[config.mk]
export PLATFORM = ihp-sg13g2
export DESIGN_NAME = mem_access_stage
export DESIGN_NICKNAME = d
export VERILOG_FILES = /design/src/rtl/mem_access_stage.sv
export SDC_FILE = /design/constraint.sdc
export NUM_CORES = 1
export LEC_CHECK = 0
export BUFFER_PORTS_ARGS = -buffer_cell sg13g2_buf_2
export CAP_MARGIN = 40
export CORE_MARGIN = 24
export CORE_UTILIZATION = 50
export DETAILED_ROUTE_END_ITERATION = 8
export HOLD_SLACK_MARGIN = 0.15
export PLACE_DENSITY_LB_ADDON = 0.12
export SLEW_MARGIN = 20
export SYNTH_ARGS = -nofsm -noshare
export SYNTH_HDL_FRONTEND = slang
export SYNTH_SLANG_ARGS = --single-unit
[constraint.sdc]
create_clock -name clk -period 1.4 [get_ports clk]
set_input_delay 0.21 -clock clk [delete_from_list [all_inputs] [get_ports clk]]
set_output_delay 0.21 -clock clk [all_outputs]
set_load 0.05 [all_outputs]
[src/rtl/mem_access_stage.sv]
// MEM stage of the 5-stage RV32I pipeline: data-memory req/ack access, load formatting, MEM/WB register.
// Build option: define MISALIGN_TRAP_EN to trap misaligned H/W accesses instead of forcing alignment.
module mem_access_stage #(
    parameter int AW = 32
) (
    input  logic          clk,
    input  logic          rst,
    input  logic          valid_mem,
    input  logic [31:0]   alu_result_mem,
    input  logic [31:0]   rs2_data_mem,
    input  logic          mem_read_mem,
    input  logic          mem_write_mem,
    input  logic [2:0]    funct3_mem,
    input  logic [4:0]    rd_mem,
    input  logic          reg_write_mem,
    output logic          dmem_req,
    output logic          dmem_we,
    output logic [AW-1:0] dmem_addr,
    output logic [31:0]   dmem_wdata,
    output logic [3:0]    dmem_be,
    input  logic [31:0]   dmem_rdata,
    input  logic          dmem_ack,
    output logic          mem_stall,
    output logic [31:0]   data_forward_mem,
    output logic          wb_valid,
    output logic          wb_reg_write,
    output logic [4:0]    wb_rd,
    output logic [31:0]   wb_data,
    output logic          misalign_exc
);

    typedef enum logic [0:0] {
        ST_IDLE = 1'b0,
        ST_REQ  = 1'b1
    } state_t;

    state_t r_state;
    state_t w_state_next;

    logic          w_memop;
    logic          w_size_b;
    logic          w_size_h;
    logic          w_unsigned;
    logic          w_trap;
    logic          w_issue;
    logic          w_ack_taken;
    logic [1:0]    w_off;
    logic [3:0]    w_be;
    logic [31:0]   w_wdata;

    logic          r_we;
    logic [AW-1:0] r_addr;
    logic [31:0]   r_wdata;
    logic [3:0]    r_be;
    logic          r_is_load;
    logic          r_size_b;
    logic          r_size_h;
    logic          r_unsigned;
    logic [1:0]    r_off;
    logic [4:0]    r_rd;
    logic          r_reg_write;
    logic [31:0]   r_alu;

    logic          r_wb_valid;
    logic          r_wb_reg_write;
    logic [4:0]    r_wb_rd;
    logic [31:0]   r_wb_data;

    logic [7:0]    w_ld_byte;
    logic [15:0]   w_ld_half;
    logic [31:0]   w_ld_data;

    // Decode of the live EX/MEM instruction; a read+write combination behaves as a load.
    assign w_memop    = valid_mem & (mem_read_mem | mem_write_mem);
    assign w_size_b   = (funct3_mem == 3'b000) | (funct3_mem == 3'b100);
    assign w_size_h   = (funct3_mem == 3'b001) | (funct3_mem == 3'b101);
    assign w_unsigned = (funct3_mem == 3'b100) | (funct3_mem == 3'b101);

    // Lane offset with halfword/word accesses snapped down to their natural alignment.
    assign w_off = w_size_b ? alu_result_mem[1:0] :
                   w_size_h ? {alu_result_mem[1], 1'b0} : 2'b00;

`ifdef MISALIGN_TRAP_EN
    logic w_misaligned;
    logic r_misalign_exc;

    assign w_misaligned = w_size_h ? alu_result_mem[0] :
                          (~w_size_b & (alu_result_mem[1:0] != 2'b00));
    assign w_trap       = w_memop & w_misaligned;

    always_ff @(posedge clk) begin
        if (rst) begin
            r_misalign_exc <= 1'b0;
        end else begin
            r_misalign_exc <= (r_state == ST_IDLE) & w_trap;
        end
    end

    assign misalign_exc = r_misalign_exc;
`else
    assign w_trap       = 1'b0;
    assign misalign_exc = 1'b0;
`endif

    assign w_issue     = (r_state == ST_IDLE) & w_memop & ~w_trap;
    assign w_ack_taken = (r_state == ST_REQ) & dmem_ack;
    assign mem_stall   = w_issue | ((r_state == ST_REQ) & ~dmem_ack);

    assign w_be = mem_read_mem ? 4'b1111 :
                  w_size_b     ? (4'b0001 << w_off) :
                  w_size_h     ? (4'b0011 << w_off) : 4'b1111;

    // Store data replicated across lanes so the memory only has to honour byte enables.
    for (genvar gi = 0; gi < 4; gi++) begin : g_wlane
        assign w_wdata[8*gi +: 8] = w_size_b ? rs2_data_mem[7:0] :
                                    w_size_h ? rs2_data_mem[8*(gi%2) +: 8] :
                                               rs2_data_mem[8*gi +: 8];
    end

    always_comb begin
        w_state_next = r_state;
        case (r_state)
            ST_IDLE: if (w_issue)  w_state_next = ST_REQ;
            ST_REQ:  if (dmem_ack) w_state_next = ST_IDLE;
            default: w_state_next = ST_IDLE;
        endcase
    end

    always_ff @(posedge clk) begin
        if (rst) begin
            r_state <= ST_IDLE;
        end else begin
            r_state <= w_state_next;
        end
    end

    // Request fields are captured once at issue and held untouched until the ack.
    always_ff @(posedge clk) begin
        if (rst) begin
            r_we        <= 1'b0;
            r_addr      <= '0;
            r_wdata     <= '0;
            r_be        <= '0;
            r_is_load   <= 1'b0;
            r_size_b    <= 1'b0;
            r_size_h    <= 1'b0;
            r_unsigned  <= 1'b0;
            r_off       <= '0;
            r_rd        <= '0;
            r_reg_write <= 1'b0;
            r_alu       <= '0;
        end else if (w_issue) begin
            r_we        <= ~mem_read_mem;
            r_addr      <= {alu_result_mem[AW-1:2], 2'b00};
            r_wdata     <= w_wdata;
            r_be        <= w_be;
            r_is_load   <= mem_read_mem;
            r_size_b    <= w_size_b;
            r_size_h    <= w_size_h;
            r_unsigned  <= w_unsigned;
            r_off       <= w_off;
            r_rd        <= rd_mem;
            r_reg_write <= reg_write_mem;
            r_alu       <= alu_result_mem;
        end
    end

    assign w_ld_byte = dmem_rdata[{r_off, 3'b000} +: 8];
    assign w_ld_half = dmem_rdata[{r_off[1], 4'b0000} +: 16];

    always_comb begin
        w_ld_data = dmem_rdata;
        if (r_size_b) begin
            w_ld_data = {{24{~r_unsigned & w_ld_byte[7]}}, w_ld_byte};
        end else if (r_size_h) begin
            w_ld_data = {{16{~r_unsigned & w_ld_half[15]}}, w_ld_half};
        end
    end

    // MEM/WB register: bubbles keep rd/data but clear valid and write enable.
    always_ff @(posedge clk) begin
        if (rst) begin
            r_wb_valid     <= 1'b0;
            r_wb_reg_write <= 1'b0;
            r_wb_rd        <= '0;
            r_wb_data      <= '0;
        end else if (r_state == ST_IDLE) begin
            if (w_memop) begin
                r_wb_valid     <= 1'b0;
                r_wb_reg_write <= 1'b0;
            end else begin
                r_wb_valid     <= valid_mem;
                r_wb_reg_write <= reg_write_mem & valid_mem;
                r_wb_rd        <= rd_mem;
                r_wb_data      <= alu_result_mem;
            end
        end else if (w_ack_taken) begin
            r_wb_valid     <= 1'b1;
            r_wb_reg_write <= r_reg_write & r_is_load;
            r_wb_rd        <= r_rd;
            r_wb_data      <= r_is_load ? w_ld_data : r_alu;
        end else begin
            r_wb_valid     <= 1'b0;
            r_wb_reg_write <= 1'b0;
        end
    end

    assign dmem_req         = (r_state == ST_REQ);
    assign dmem_we          = r_we;
    assign dmem_addr        = r_addr;
    assign dmem_wdata       = r_wdata;
    assign dmem_be          = r_be;
    assign data_forward_mem = alu_result_mem;
    assign wb_valid         = r_wb_valid;
    assign wb_reg_write     = r_wb_reg_write;
    assign wb_rd            = r_wb_rd;
    assign wb_data          = r_wb_data;

endmodule

Word-level counts from Yosys, hierarchy flattened
Cells that the tools add are included.
Word-level totals
  bits of input ports: 111
  output and inout port bits: 143
  word-level logic and storage cells: 73
  register bits after elaboration: 151
Operators by class
  shifts and indexed selects: 4
  bitwise logic cells: 17
  multiplexer cells: 28
  eq/ne operators: 5
  reduce and logical (&&, ||, !) cells: 2
Operator list (number)
  $mux W32: 6
  $mux W8: 5
  $shiftx A32 B6 Y16: 1
  $shiftx A32 B6 Y8: 1
  $mux W5: 3
  $mux W4: 3
  $and A1 B1 Y1: 8
  $mux W1: 8
  $eq A3 B3 Y1 const B: 2
  $or A1 B1 Y1: 5
  $mux W2: 2
  $not A1 Y1: 4
  $shl A1 B2 Y4 const A: 1
  $shl A2 B2 Y4 const A: 1
  $eq A3 B1 Y1 const B: 1
  $logic_not A3 Y1: 1
  $ne A2 B1 Y1 const B: 1
  $ne A2 B2 Y1 const B: 1
  $pmux W1 S2: 1
  $reduce_and A2 Y1: 1

Depth between registers and ports, before layout
Gate-level depths: netlist (run 1).
  depth after elaboration: 8
  depth in mapped cells: 10
  depth with buffers taken out: 7

Worst setup path after synthesis (run 1)
No wires, ideal clock.
  path kind: flip-flop to flip-flop
  from: register r_state (netlist: dmem_req)
  to: register r_wb_data[3] (netlist: wb_data[3])
  cell stages (with the launch flop): 10
  setup slack: 0.190 ns
  data required time: 1.274 ns
  setup time: 0.126 ns
  arrival time: 1.084 ns
  cells stage by stage: dfrbpq_1 -> buf_4 -> nor2b_2 -> nand2b_2 -> and2_1 -> buf_8 -> inv_8 -> buf_2 -> nand2_1 -> a21oi_1
On the way
  cells in the longest elaborated chain, start to end: 3
  elaborated cells on any way between the ends: 5
RTL lines
  start: declaration: line 37  | state_t r_state;
  start signal: assignment: line 133  | r_state <= w_state_next;
  $and A1 B1 Y1: line 106  | assign w_ack_taken = (r_state == ST_REQ) & dmem_ack;
  $ne A2 B1 Y1 (no line)
  $reduce_and A2 Y1 (no line)
  end signal: assignment: line 195  | r_wb_data <= alu_result_mem;
  end signal: assignment: line 201  | r_wb_data <= r_is_load ? w_ld_data : r_alu;
  end: declaration: line 67  | logic [31:0] r_wb_data;
Several ways; a longest one is shown, not always the timed one.
A chain may end at the register's enable or synchronous reset.

Worst setup path after layout (run 1)
  from: register r_off[0]
  to: register r_wb_data[16] (netlist: wb_data[16])
On the way
  cells in the longest elaborated chain, start to end: 6
RTL lines
  start: declaration: line 59  | logic [1:0] r_off;
  start signal: assignment: line 161  | r_off <= w_off;
  $shiftx A32 B6 Y8: line 168  | assign w_ld_byte = dmem_rdata[{r_off, 3'b000} +: 8];
  $and A1 B1 Y1: line 174  | w_ld_data = {{24{~r_unsigned & w_ld_byte[7]}}, w_ld_byte};
  $mux W32: line 173  | if (r_size_b) begin
  $mux W32: line 201
  $mux W32: line 197  | end else if (w_ack_taken) begin
  $mux W32: line 187  | end else if (r_state == ST_IDLE) begin
Every way passes these cells. The select of a mux whose other input is x is not followed.

==> implementation parameters, run 1 <==
Parameter                              Value

Finish
  Layout Nets    1496
  Area Growth Syn to Fin    42.74%
  Area occupied by multi-input gates    6223 µm²
  Diode insertion count for antenna repair    0
  Count of filler cells inserted in the layout    ~1200
  Fraction of final layout cells with drive strength greater than 1    0.2468
  Sequential cell area in the final layout    5929 µm²

STA
  Achievable frequency    around 0.75 GHz
  Final Hold Violating Endpoints    0
  Number of max-slew violations in the final report    0
  Setup violations, final    0
  Final worst path period need    around 1.3 ns
  Worst-case clock skew    0.008356 ns
  Final period util    0.9477
  Max-fanout violation count    1
  Post-route setup TNS    0 ns
  Slew of the pin with the lowest slew margin    a little over 0.3 ns
  Rel. slew slack    0.8776
  RSZ-0062 raised after global routing    no

Power
  Leakage power total    slightly below 600 nW
  Worst supply voltage drop on vdd    0.009170 V
  Power after layout    around 12 mW
  Power density cells    just over 600 nW/µm²

Hold path
  Number of stages on the worst hold path    4
  Min-Delay Startpoint    dmem_rdata[14]
  Hold worst-path end    wb_data[6]
  Type of the most critical hold path    in2reg

Critical path
  Maximum cell stage delay along the critical path    0.23 ns
  Category of the worst setup path launch point    register
  Data required time at the worst endpoint    1.65 ns
  Crit Path Class    reg2reg
  Buffer and inverter count on the worst path    2
  CP cell instances    mux2_1, a221oi_1, buf_4, buf_1, a221oi_1, nor3_1, nor3_1
  Worst endpoint data arrival time    1.58 ns
  Crit path max-delay cell type    sg13g2_dfrbpq_1
  Crit end category    register
  Family with the most delay on the worst path    buffers and inverters
  Register-to-register setup slack    around 0.073 ns
  Count of cells along the worst register-to-register path    7
  Biggest fanout along the worst timing path    4
  R2R Path Start    r_off[0]
  Worst reg2reg endpoint    wb_data[16]

Global routing
  Number of antenna violations at the first check in global routing    0
  Vias in the first global route    7933
  Wire length of the first global-routing pass    58.17 mm
  Aggregate global-route resource usage    0.1145
  Gr ovfl total    0
  Largest net degree at the start of global routing    17

Synthesis
  Area share of the largest cell type after synthesis    0.4403
  Top area cells in the synthesized netlist    sg13g2_dfrbpq_1, sg13g2_nand2_1, sg13g2_a21oi_1
  Yosys cell types    33
  Flip-flop and latch count after synthesis    ~120
  Fraction of the yosys area taken by sequential cells    0.4403
  Gate count of the mapped netlist    901
  Per-instance average area after synthesis    14.94 µm²
  Yosys warning total    1
  Netlist area before placement    approximately 13000 µm²
  Post-synth top area cell    sg13g2_dfrbpq_1

Drt
  Antenna-violating nets left    0
  Drt total wl    ~39 mm
  Count of routing violations after the opening detailed-route iteration    442
  Wire length per cell after detailed routing    28.41 µm
  Total number of vias    7714
  Avg Vias per Cell    5.550
  Detailed-router iteration count before antenna repair    4
  Detailed-route DRC error count    0

Die
  Height of the die    212.1 µm
  Inserted tap cell count    0
  Die Outline Area    44980 µm²
  Placeable core area    25990 µm²
  Die Span X    212.1 µm
  Number of I/O pins    between 200 and 300
  Initial standard-cell utilization of the core    0.5181
  Number of standard-cell rows in the floorplan    42

Clock tree
  Sinks on the clock net    121
  Maximum level of the CTS H-tree    5
  Clock latency of the later-clocked register in the worst-skew pair    0.37 ns
  Number of buffers between clock root and the deepest sink    3
  CTS buffer count    49
  Clock-pin slew on the worst setup and hold paths    0.02 ns
  Clock root buffer    sg13g2_buf_8
  Clock tree from TritonCTS    built

Job
  Max Cap Violations    0

Status
  Violations in the final reports    fanout limit
  Result of the run    finished with violations

Placement
  Gp weighted congestion    0.5882
  Detailed placer's ending HPWL    30.95 mm
  Number of buffers inserted by port buffering    250
[area by class of cell]
cell class / instances / share of cell area
timing repair buffer: 453 / 0.2375
sequential: 121 / 0.3086
clock inverter: 7 / 0.001983
multi-input combinational: 628 / 0.3239
tie: 124 / 0.04683
inverter: 8 / 0.003021
clock buffer: 49 / 0.07827
[logic make-up (layout without fill, tap and decap cells)]
group	Yosys count	in the layout	synth area share
mux	52	52	0.07749
simple gates	388	388	0.2429
buf+inv	150	517	0.09650
other cells	2	124	0.001078
compound gates	188	188	0.1418
flops	121	121	0.4403
[cell usage in the layout, fill, tap and decap left out, types with 2 or more instances in the layout]
| cell | instances |
|---|---|
| sg13g2_nand2b_1 | 52 |
| sg13g2_dlygate4sd3_1 | 75 |
| sg13g2_nand3_1 | 13 |
| sg13g2_dfrbpq_1 | 120 |
| sg13g2_buf_4 | 4 |
| sg13g2_o21ai_1 | 52 |
| sg13g2_a21oi_1 | 95 |
| sg13g2_nor2_1 | 67 |
| sg13g2_tiehi | 121 |
| sg13g2_buf_1 | 102 |
| sg13g2_a221oi_1 | 31 |
| sg13g2_inv_1 | 13 |
| sg13g2_and2_1 | 9 |
| sg13g2_mux2_1 | 47 |
| sg13g2_mux4_1 | 5 |
| sg13g2_nand2_1 | 158 |
| sg13g2_buf_16 | 16 |
| sg13g2_nor3_2 | 10 |
| sg13g2_nand4_1 | 5 |
| sg13g2_a21o_1 | 7 |
| sg13g2_nor2b_1 | 5 |
| sg13g2_buf_2 | 267 |
| sg13g2_or2_1 | 2 |
| sg13g2_a22oi_1 | 2 |
| sg13g2_nand3b_1 | 17 |
| sg13g2_buf_8 | 38 |
| sg13g2_nor3_1 | 45 |
| sg13g2_tielo | 3 |
[flip-flops by register name (all words and copies together) (netlist names), 2 cells and up]
| name | count |
|---|---|
| wb_data | 32 |
| wb_rd | 5 |
| dmem_be | 4 |
| dmem_wdata | 32 |
| r_rd | 5 |
| r_alu | 32 |
| r_off | 2 |
[where the power goes]
part / switching, mW / internal (mW)
clock: 1.40 / 3.40
sequential: 0.108 / 4.99
combinational: 1.17 / 0.697
total: 2.67 / 9.08
[synth_stat cells, drive strengths merged]
| cell type | n |
|---|---|
| a221oi | 31 |
| a21o | 7 |
| a21oi | 96 |
| nor2 | 68 |
| a22oi | 2 |
| inv | 8 |
| or2 | 2 |
| mux4 | 5 |
| nor2b | 6 |
| tielo | 1 |
| nand3b | 17 |
| or3 | 1 |
| dfrbpq | 121 |
| o21ai | 52 |
| tiehi | 1 |
| nand2b | 53 |
| and2 | 10 |
| nor3 | 55 |
| mux2 | 47 |
| nand3 | 13 |
| nand4 | 5 |
| nand2 | 158 |
| buf | 142 |
[worst min-delay path, stage by stage]
cell             delay (ns)
sg13g2_buf_2           0.06
sg13g2_mux2_1          0.11
sg13g2_nand2b_1        0.05
sg13g2_a221oi_1        0.06
[timing repair]
item | in CTS | in global routing
hold buffers | 75 | 0
resized for setup | 3 | 5
endpoints found under the hold margin | 95 | 0
setup endpoints to repair | 1 | 10
pin swaps | 0 | 1
setup buffers | 0 | 1
[stage by stage]
stage	setup WS [ns]	util	cell area, µm²	std cells	hold WS (ns)
6_report	0.07329	0.7395	19220	1390	0.1700
5_1_grt	0.01570	0.7395	19220	1390	0.1694
2_1_floorplan	0.1899	-	14350	1023	0.2777
3_5_place_dp	0.02145	0.6311	16400	1258	0.2881
3_3_place_gp	0.09189	0.6311	16400	1258	0.2829
4_1_cts	0.01670	0.7380	19180	1389	0.1510
[routing by layer]
| metal | vias up | wire length [µm] | share of wire | global-route usage |
|---|---|---|---|---|
| Metal1 | 3965 | - | - | - |
| Metal2 | 3513 | 20150 | 0.51 | 0.2785 |
| Metal3 | 231 | 17800 | 0.45 | 0.1859 |
| Metal4 | 5 | 1504 | 0.038 | 0.003508 |
| Metal5 | - | 25 | 0.00063 | 0 |
[worst max path at each step]
stage	cells past startpoint	from	end	slack, ns
floorplan	9	dmem_req	wb_data[3]	0.19
global placement	8	mem_read_mem	r_alu[11]	0.09
detailed placement	8	mem_read_mem	r_alu[11]	0.02
CTS	6	dmem_req	mem_stall	0.02
global route	7	r_off[0]	wb_data[18]	0.02
finish	7	r_off[0]	wb_data[16]	0.07
Power figures use the tool's default switching activity.
==> inputs of run 2 (changes only) <==
--- a/config.mk
+++ b/config.mk
@@ -7,8 +7,10 @@
 export LEC_CHECK = 0
 export BUFFER_PORTS_ARGS = -buffer_cell sg13g2_buf_2
 export CAP_MARGIN = 40
+export CELL_PAD_IN_SITES_DETAIL_PLACEMENT = 1
+export CELL_PAD_IN_SITES_GLOBAL_PLACEMENT = 1
 export CORE_MARGIN = 24
-export CORE_UTILIZATION = 50
+export CORE_UTILIZATION = 41
 export DETAILED_ROUTE_END_ITERATION = 8
 export HOLD_SLACK_MARGIN = 0.15
 export PLACE_DENSITY_LB_ADDON = 0.12
==> run 2 against run 1 <==
Net effect:
- non-clock buffer count decreased by 2
- the flow still finishes with violations (fanout limit)
- sequential cell count unchanged
- core utilization decreased by 14 points
- via count increased by 1.4%
- sequential power about the same
- final cell count decreased by 0.14%
- die area increased by 17%
- clock power about the same
- first-iteration DRC count decreased by 4.5%
- count of clock-buffer cells in the layout unchanged
- highest routed layer unchanged
- sequential share of layout area about the same
==> implementation parameters, run 2 (synthesized netlist as in run 1, its figures left out) <==
Parameter                              Value

Status
  Result of the run    finished with violations (unchanged)
  Violations in the final reports    fanout limit (unchanged)

Die
  Initial standard-cell utilization of the core    0.4188 (was 0.5181)
  Height of the die    229.2 µm (was 212.1 µm)
  Placeable core area    32150 µm² (was 25990 µm²)
  Number of standard-cell rows in the floorplan    47 (was 42)
  Die Span X    229.2 µm (was 212.1 µm)
  Inserted tap cell count    0 (unchanged)
  Die Outline Area    52530 µm² (was 44980 µm²)
  Number of I/O pins    254 (unchanged)

Finish
  Diode insertion count for antenna repair    0 (unchanged)
  Fraction of final layout cells with drive strength greater than 1    0.2464 (was 0.2468)
  Commonest non-fill, non-tap cell in the layout    sg13g2_buf_2 (unchanged)
  Count of filler cells inserted in the layout    2161 (was 1171)
  Layout Nets    1494 (was 1496)
  Commonest non-fill, non-tap cells in the layout    sg13g2_buf_2, sg13g2_nand2_1, sg13g2_dfrbpq_1, sg13g2_tiehi, sg13g2_buf_1 (was sg13g2_buf_2, sg13g2_nand2_1, sg13g2_tiehi)
  Area Growth Syn to Fin    42.63% (was 42.74%)

Clock tree
  Clock tree from TritonCTS    built (unchanged)
  CTS buffer count    49 (unchanged)
  Maximum level of the CTS H-tree    5 (unchanged)
  Sinks on the clock net    121 (unchanged)
  Number of buffers between clock root and the deepest sink    3 (unchanged)
  Clock root buffer    sg13g2_buf_8 (unchanged)
  Number of buffers inserted to repair setup after CTS    0 (unchanged)
  Clock latency of the later-clocked register in the worst-skew pair    0.37 ns (about the same)
  Clock-pin slew on the worst setup and hold paths    0.02 ns (about the same)

STA
  Post-route setup TNS    0 ns (unchanged)
  Setup violations, final    0 (unchanged)
  Rel. slew slack    0.8759 (was 0.8776)
  RSZ-0062 raised after global routing    no (unchanged)
  Achievable frequency    0.7623 GHz (was 0.7537 GHz)
  Final Hold Violating Endpoints    0 (unchanged)
  Final period util    0.9370 (was 0.9477)
  Slew of the pin with the lowest slew margin    0.3111 ns (was 0.3068 ns)
  Number of max-slew violations in the final report    0 (unchanged)
  Worst-case clock skew    0.006358 ns (was 0.008356 ns)
  Post-route worst setup slack    0.08813 ns (was 0.07329 ns)
  Final worst path period need    1.312 ns (was 1.327 ns)
  Max-fanout violation count    1 (unchanged)

Global routing
  Vias in the first global route    8439 (was 7933)
  Number of antenna violations at the first check in global routing    0 (unchanged)
  Gr ovfl total    0 (unchanged)
  Wire length of the first global-routing pass    64.81 mm (was 58.17 mm)
  Largest net degree at the start of global routing    17 (unchanged)
  Aggregate global-route resource usage    0.1108 (was 0.1145)

Drt
  Antenna-violating nets left    0 (unchanged)
  Sum of Metal3 wire segment lengths after detailed routing    18.80 mm (was 17.80 mm)
  Total number of vias    7822 (was 7714)
  Metal2 Wirelength    24.08 mm (was 20.15 mm)
  Count of routing violations after the opening detailed-route iteration    422 (was 442)
  Detailed-route DRC error count    0 (unchanged)
  Drt total wl    44.39 mm (was 39.48 mm)
  Wire length on Metal4    1.499 mm (was 1.504 mm)
  Detailed-router iteration count before antenna repair    5 (was 4)
  Avg Vias per Cell    5.635 (was 5.550)
  Wire length per cell after detailed routing    31.98 µm (was 28.41 µm)

Critical path
  Register-to-register setup slack    0.12 ns (was 0.07 ns)
  Data required time at the worst endpoint    1.19 ns (was 1.65 ns)
  Category of the worst setup path launch point    register (unchanged)
  Worst reg2reg endpoint    dmem_wdata[6] (was wb_data[16])
  Worst setup startpoint    dmem_req (was r_off[0])
  Crit Path Class    reg2out (was reg2reg)
  Count of cells along the worst register-to-register path    8 (was 7)
  Crit end category    output pin (was register)
  Biggest fanout along the worst timing path    7 (was 4)
  Critical path endpoint    dmem_req (was wb_data[16])
  R2R Path Start    dmem_req (was r_off[0])
  Worst endpoint data arrival time    1.10 ns (was 1.58 ns)

Power
  Leakage power total    815.6 nW (was 577.5 nW)
  Power density cells    613.2 nW/µm² (was 611.9 nW/µm²)
  Worst supply voltage drop on vdd    0.007336 V (was 0.009170 V)

Hold path
  Type of the most critical hold path    in2reg (unchanged)
  Min-Delay Startpoint    mem_read_mem (was dmem_rdata[14])

Placement
  Minimum setup slack after placement    0.03722 ns (was 0.02145 ns)
  Gp weighted congestion    0.5549 (was 0.5882)
  Number of buffers inserted by port buffering    250 (unchanged)
  Detailed placer's ending HPWL    33.53 mm (was 30.95 mm)

Job
  Max Cap Violations    0 (unchanged)
## run 2: what timing repair did
action | CTS | global route
hold endpoints to repair | 92 | 0
resized for setup | 6 | 2
pin swaps | 1 | 0
hold buffers | 73 | 0
endpoints found under the setup margin | 2 | 2
## run 2: how the worst min path moves through the flow
stage | end | slack, ns | depth (start not counted)
2_1_floorplan | r_rd[0] | 0.28 | 2
4_1_cts | r_is_load | 0.16 | 4
3_3_place_gp | wb_data[7] | 0.29 | 2
5_1_grt | wb_data[1] | 0.17 | 4
6_report | r_is_load | 0.19 | 4
3_5_place_dp | wb_data[7] | 0.29 | 2
## run 2: cell type report
cell class              count  area, µm²  area share
multi-input cells         628       6223      0.3241
flip-flops and latches    121       5928      0.3087
repair buffers            451       4551      0.2370
clock buffers              49       1504     0.07833
tie cells                 124      899.9     0.04687
inverters                   8      58.06    0.003024
clock inverters             7      38.10    0.001984
## run 2: stage by stage
stage	instance area, µm²	util	hold slack (ns)	power (mW)	instances
global route	19200	0.5973	0.1674	12.17	1388
floorplan	14350	-	0.2777	6.257	1023
global placement	16430	0.5110	0.2860	6.836	1259
CTS	19190	0.5970	0.1638	11.78	1388
finish	19200	0.5973	0.1878	11.77	1388
detailed placement	16430	0.5110	0.2926	6.866	1259
## run 2: where the power goes
part / switching [mW] / total (mW) / internal [mW]
Sequential: 0.111 / 5.10 / 4.99
Clock: 1.38 / 4.78 / 3.40
Combinational: 1.20 / 1.90 / 0.699
## run 2: worst max-delay path, stage by stage (launching register included)
cell and delay [ns]:
sg13g2_dfrbpq_1 0.22, sg13g2_buf_4 0.14, sg13g2_buf_8 0.09, sg13g2_buf_2 0.13
sg13g2_buf_4 0.16
## run 2: metal layers
layer   up-vias  part of all wire  track usage
Metal1     3963                 -            -
Metal4        2             0.034     0.005290
Metal5        -           0.00018            0
Metal3      178              0.42       0.1670
Metal2     3679              0.54       0.2840
==> inputs of run 3 (changes only) <==
--- a/config.mk
+++ b/config.mk
@@ -9,6 +9,7 @@
 export CAP_MARGIN = 40
 export CELL_PAD_IN_SITES_DETAIL_PLACEMENT = 1
 export CELL_PAD_IN_SITES_GLOBAL_PLACEMENT = 1
+export CORE_ASPECT_RATIO = 1.5
 export CORE_MARGIN = 24
 export CORE_UTILIZATION = 41
 export DETAILED_ROUTE_END_ITERATION = 8
==> run 3 against run 2 <==
Net effect:
- the flow still finishes with violations (fanout limit)
- register-to-register slack worse by 0.04 ns
- via count about the same
- largest power group unchanged
- sequential share of layout area shrank 0.060 points
- combinational power about the same
- non-clock buffer count grew 5
- critical path depth rose by 1
- first-iteration DRC count is 24% higher
- clock power barely moved
- worst setup slack got worse by 0.0048 ns
- sequential cell count unchanged
- wire length fell by 3.9%
- count of clock-buffer cells in the layout stayed put
==> implementation parameters, run 3 (synthesized netlist as in run 1, its figures left out) <==
Parameter                              Value

Finish
  Final Instance Area    19250 µm² (was 19200 µm²)
  Diode insertion count for antenna repair    0 (unchanged)
  Commonest non-fill, non-tap cell in the layout    sg13g2_buf_2 (unchanged)
  Layout Nets    1499 (was 1494)
  Commonest non-fill, non-tap cells in the layout    sg13g2_buf_2, sg13g2_nand2_1, sg13g2_tiehi (was sg13g2_buf_2, sg13g2_nand2_1, sg13g2_dfrbpq_1, sg13g2_tiehi, sg13g2_buf_1)
  Fraction of final layout cells with drive strength greater than 1    0.2484 (was 0.2464)
  Area Growth Syn to Fin    42.99% (was 42.63%)

STA
  Worst-case clock skew    0.005711 ns (was 0.006358 ns)
  Final worst path period need    1.317 ns (was 1.312 ns)
  Setup violations, final    0 (unchanged)
  Slew of the pin with the lowest slew margin    0.3156 ns (was 0.3111 ns)
  Post-route worst setup slack    0.08334 ns (was 0.08813 ns)
  Rel. slew slack    0.8741 (was 0.8759)
  Final Hold Violating Endpoints    0 (unchanged)
  Achievable frequency    0.7595 GHz (was 0.7623 GHz)
  Number of max-slew violations in the final report    0 (unchanged)
  Final period util    0.9405 (was 0.9370)
  Max-fanout violation count    1 (unchanged)
  Post-route setup TNS    0 ns (unchanged)
  RSZ-0062 raised after global routing    no (unchanged)

Global routing
  Largest net degree at the start of global routing    17 (unchanged)
  Number of antenna violations at the first check in global routing    0 (unchanged)
  Wire length of the first global-routing pass    62.39 mm (was 64.81 mm)
  Aggregate global-route resource usage    0.1057 (was 0.1108)
  Gr ovfl total    0 (unchanged)
  Vias in the first global route    8145 (was 8439)

Job
  Max Cap Violations    0 (unchanged)

Die
  Die Span X    196.0 µm (was 229.2 µm)
  Number of I/O pins    254 (unchanged)
  Die Outline Area    52900 µm² (was 52530 µm²)
  Placeable core area    32410 µm² (was 32150 µm²)
  Height of the die    269.9 µm (was 229.2 µm)
  Number of standard-cell rows in the floorplan    58 (was 47)
  Inserted tap cell count    0 (unchanged)
  Initial standard-cell utilization of the core    0.4154 (was 0.4188)

Clock tree
  Clock latency of the later-clocked register in the worst-skew pair    0.37 ns (about the same)
  Maximum level of the CTS H-tree    5 (unchanged)
  Number of buffers between clock root and the deepest sink    3 (unchanged)
  CTS buffer count    49 (unchanged)
  Clock tree from TritonCTS    built (unchanged)
  Clock-pin slew on the worst setup and hold paths    0.02 ns (about the same)
  Clock root buffer    sg13g2_buf_8 (unchanged)
  Sinks on the clock net    121 (unchanged)

Drt
  Wire length per cell after detailed routing    30.63 µm (was 31.98 µm)
  Drt total wl    42.67 mm (was 44.39 mm)
  Antenna-violating nets left    0 (unchanged)
  Count of routing violations after the opening detailed-route iteration    522 (was 422)
  Total number of vias    7819 (was 7822)
  Avg Vias per Cell    5.613 (was 5.635)
  Detailed-router iteration count before antenna repair    4 (was 5)
  Detailed-route DRC error count    0 (unchanged)

Power
  Leakage power total    818.7 nW (was 815.6 nW)
  Power density cells    611.2 nW/µm² (was 613.2 nW/µm²)
  Worst supply voltage drop on vdd    0.006448 V (was 0.007336 V)

Critical path
  Data required time at the worst endpoint    1.62 ns (was 1.19 ns)
  Category of the worst setup path launch point    register (unchanged)
  Biggest fanout along the worst timing path    6 (was 7)
  Worst endpoint data arrival time    1.54 ns (was 1.10 ns)
  Crit end category    register (was output pin)
  Crit Path Class    reg2reg (was reg2out)

Status
  Result of the run    finished with violations (unchanged)
  Violations in the final reports    fanout limit (unchanged)

Placement
  Gp weighted congestion    0.5733 (was 0.5549)
  Number of buffers inserted by port buffering    250 (unchanged)
  Post-placement cell area    16440 µm² (was 16430 µm²)
  Minimum setup slack after placement    0.04360 ns (was 0.03722 ns)
  Detailed placer's ending HPWL    33.35 mm (was 33.53 mm)

Hold path
  Type of the most critical hold path    in2reg (unchanged)
run 3: metrics by stage:
| step | hold WS, ns | power (mW) | instances | utilization |
|---|---|---|---|---|
| finish | 0.1712 | 11.77 | 1393 | 0.5939 |
| floorplan | 0.2777 | 6.257 | 1023 | - |
| global placement | 0.2860 | 6.843 | 1260 | 0.5072 |
| CTS | 0.1569 | 11.79 | 1391 | 0.5932 |
| global route | 0.1668 | 12.17 | 1393 | 0.5939 |
| detailed placement | 0.2905 | 6.867 | 1260 | 0.5072 |
run 3: cell type report:
class | count | area [µm²]
Clock inverter | 7 | 38.10
Sequential cell | 121 | 5931
Fill cell | 2251 | 13160
Inverter | 8 | 58.06
Multi-Input combinational cell | 628 | 6223
Timing Repair Buffer | 456 | 4596
Tie cell | 124 | 899.9
Clock buffer | 49 | 1504
run 3: worst paths after layout:
kind         cells after the start  slack [ns]            start             to
max                              5        0.08         r_off[0]     wb_data[6]
min                              4        0.17  rs2_data_mem[8]  dmem_wdata[8]
max reg2reg                      5        0.08         r_off[0]     wb_data[6]
min reg2reg                      2        0.30      r_reg_write    r_reg_write
run 3: worst max-delay path, stage by stage, from the launching register on:
cell,delay [ns]
sg13g2_dfrbpq_1,0.23
sg13g2_buf_1,0.22
sg13g2_mux2_1,0.15
sg13g2_dlygate4sd3_1,0.37
sg13g2_nand2b_1,0.07
sg13g2_a221oi_1,0.13
run 3: where the power goes:
part	internal (mW)	switching, mW
combinational	0.699	1.18
sequential	4.99	0.111
clock	3.40	1.38
run 3: timing repair:
item                                   4_1_cts  5_1_grt
setup buffers                                0        2
setup endpoints to repair                    2       10
gates resized for setup                      5        5
hold buffers                                75        0
endpoints found under the hold margin       93        0
pin swaps                                    0        3
run 3: metal layers:
layer	vias to the layer above	GRT usage	routed length (µm)
Metal1	3983	-	-
Metal2	3667	0.2811	23970
Metal3	165	0.1533	17600
Metal4	4	0.003257	1097
Metal5	-	0	8
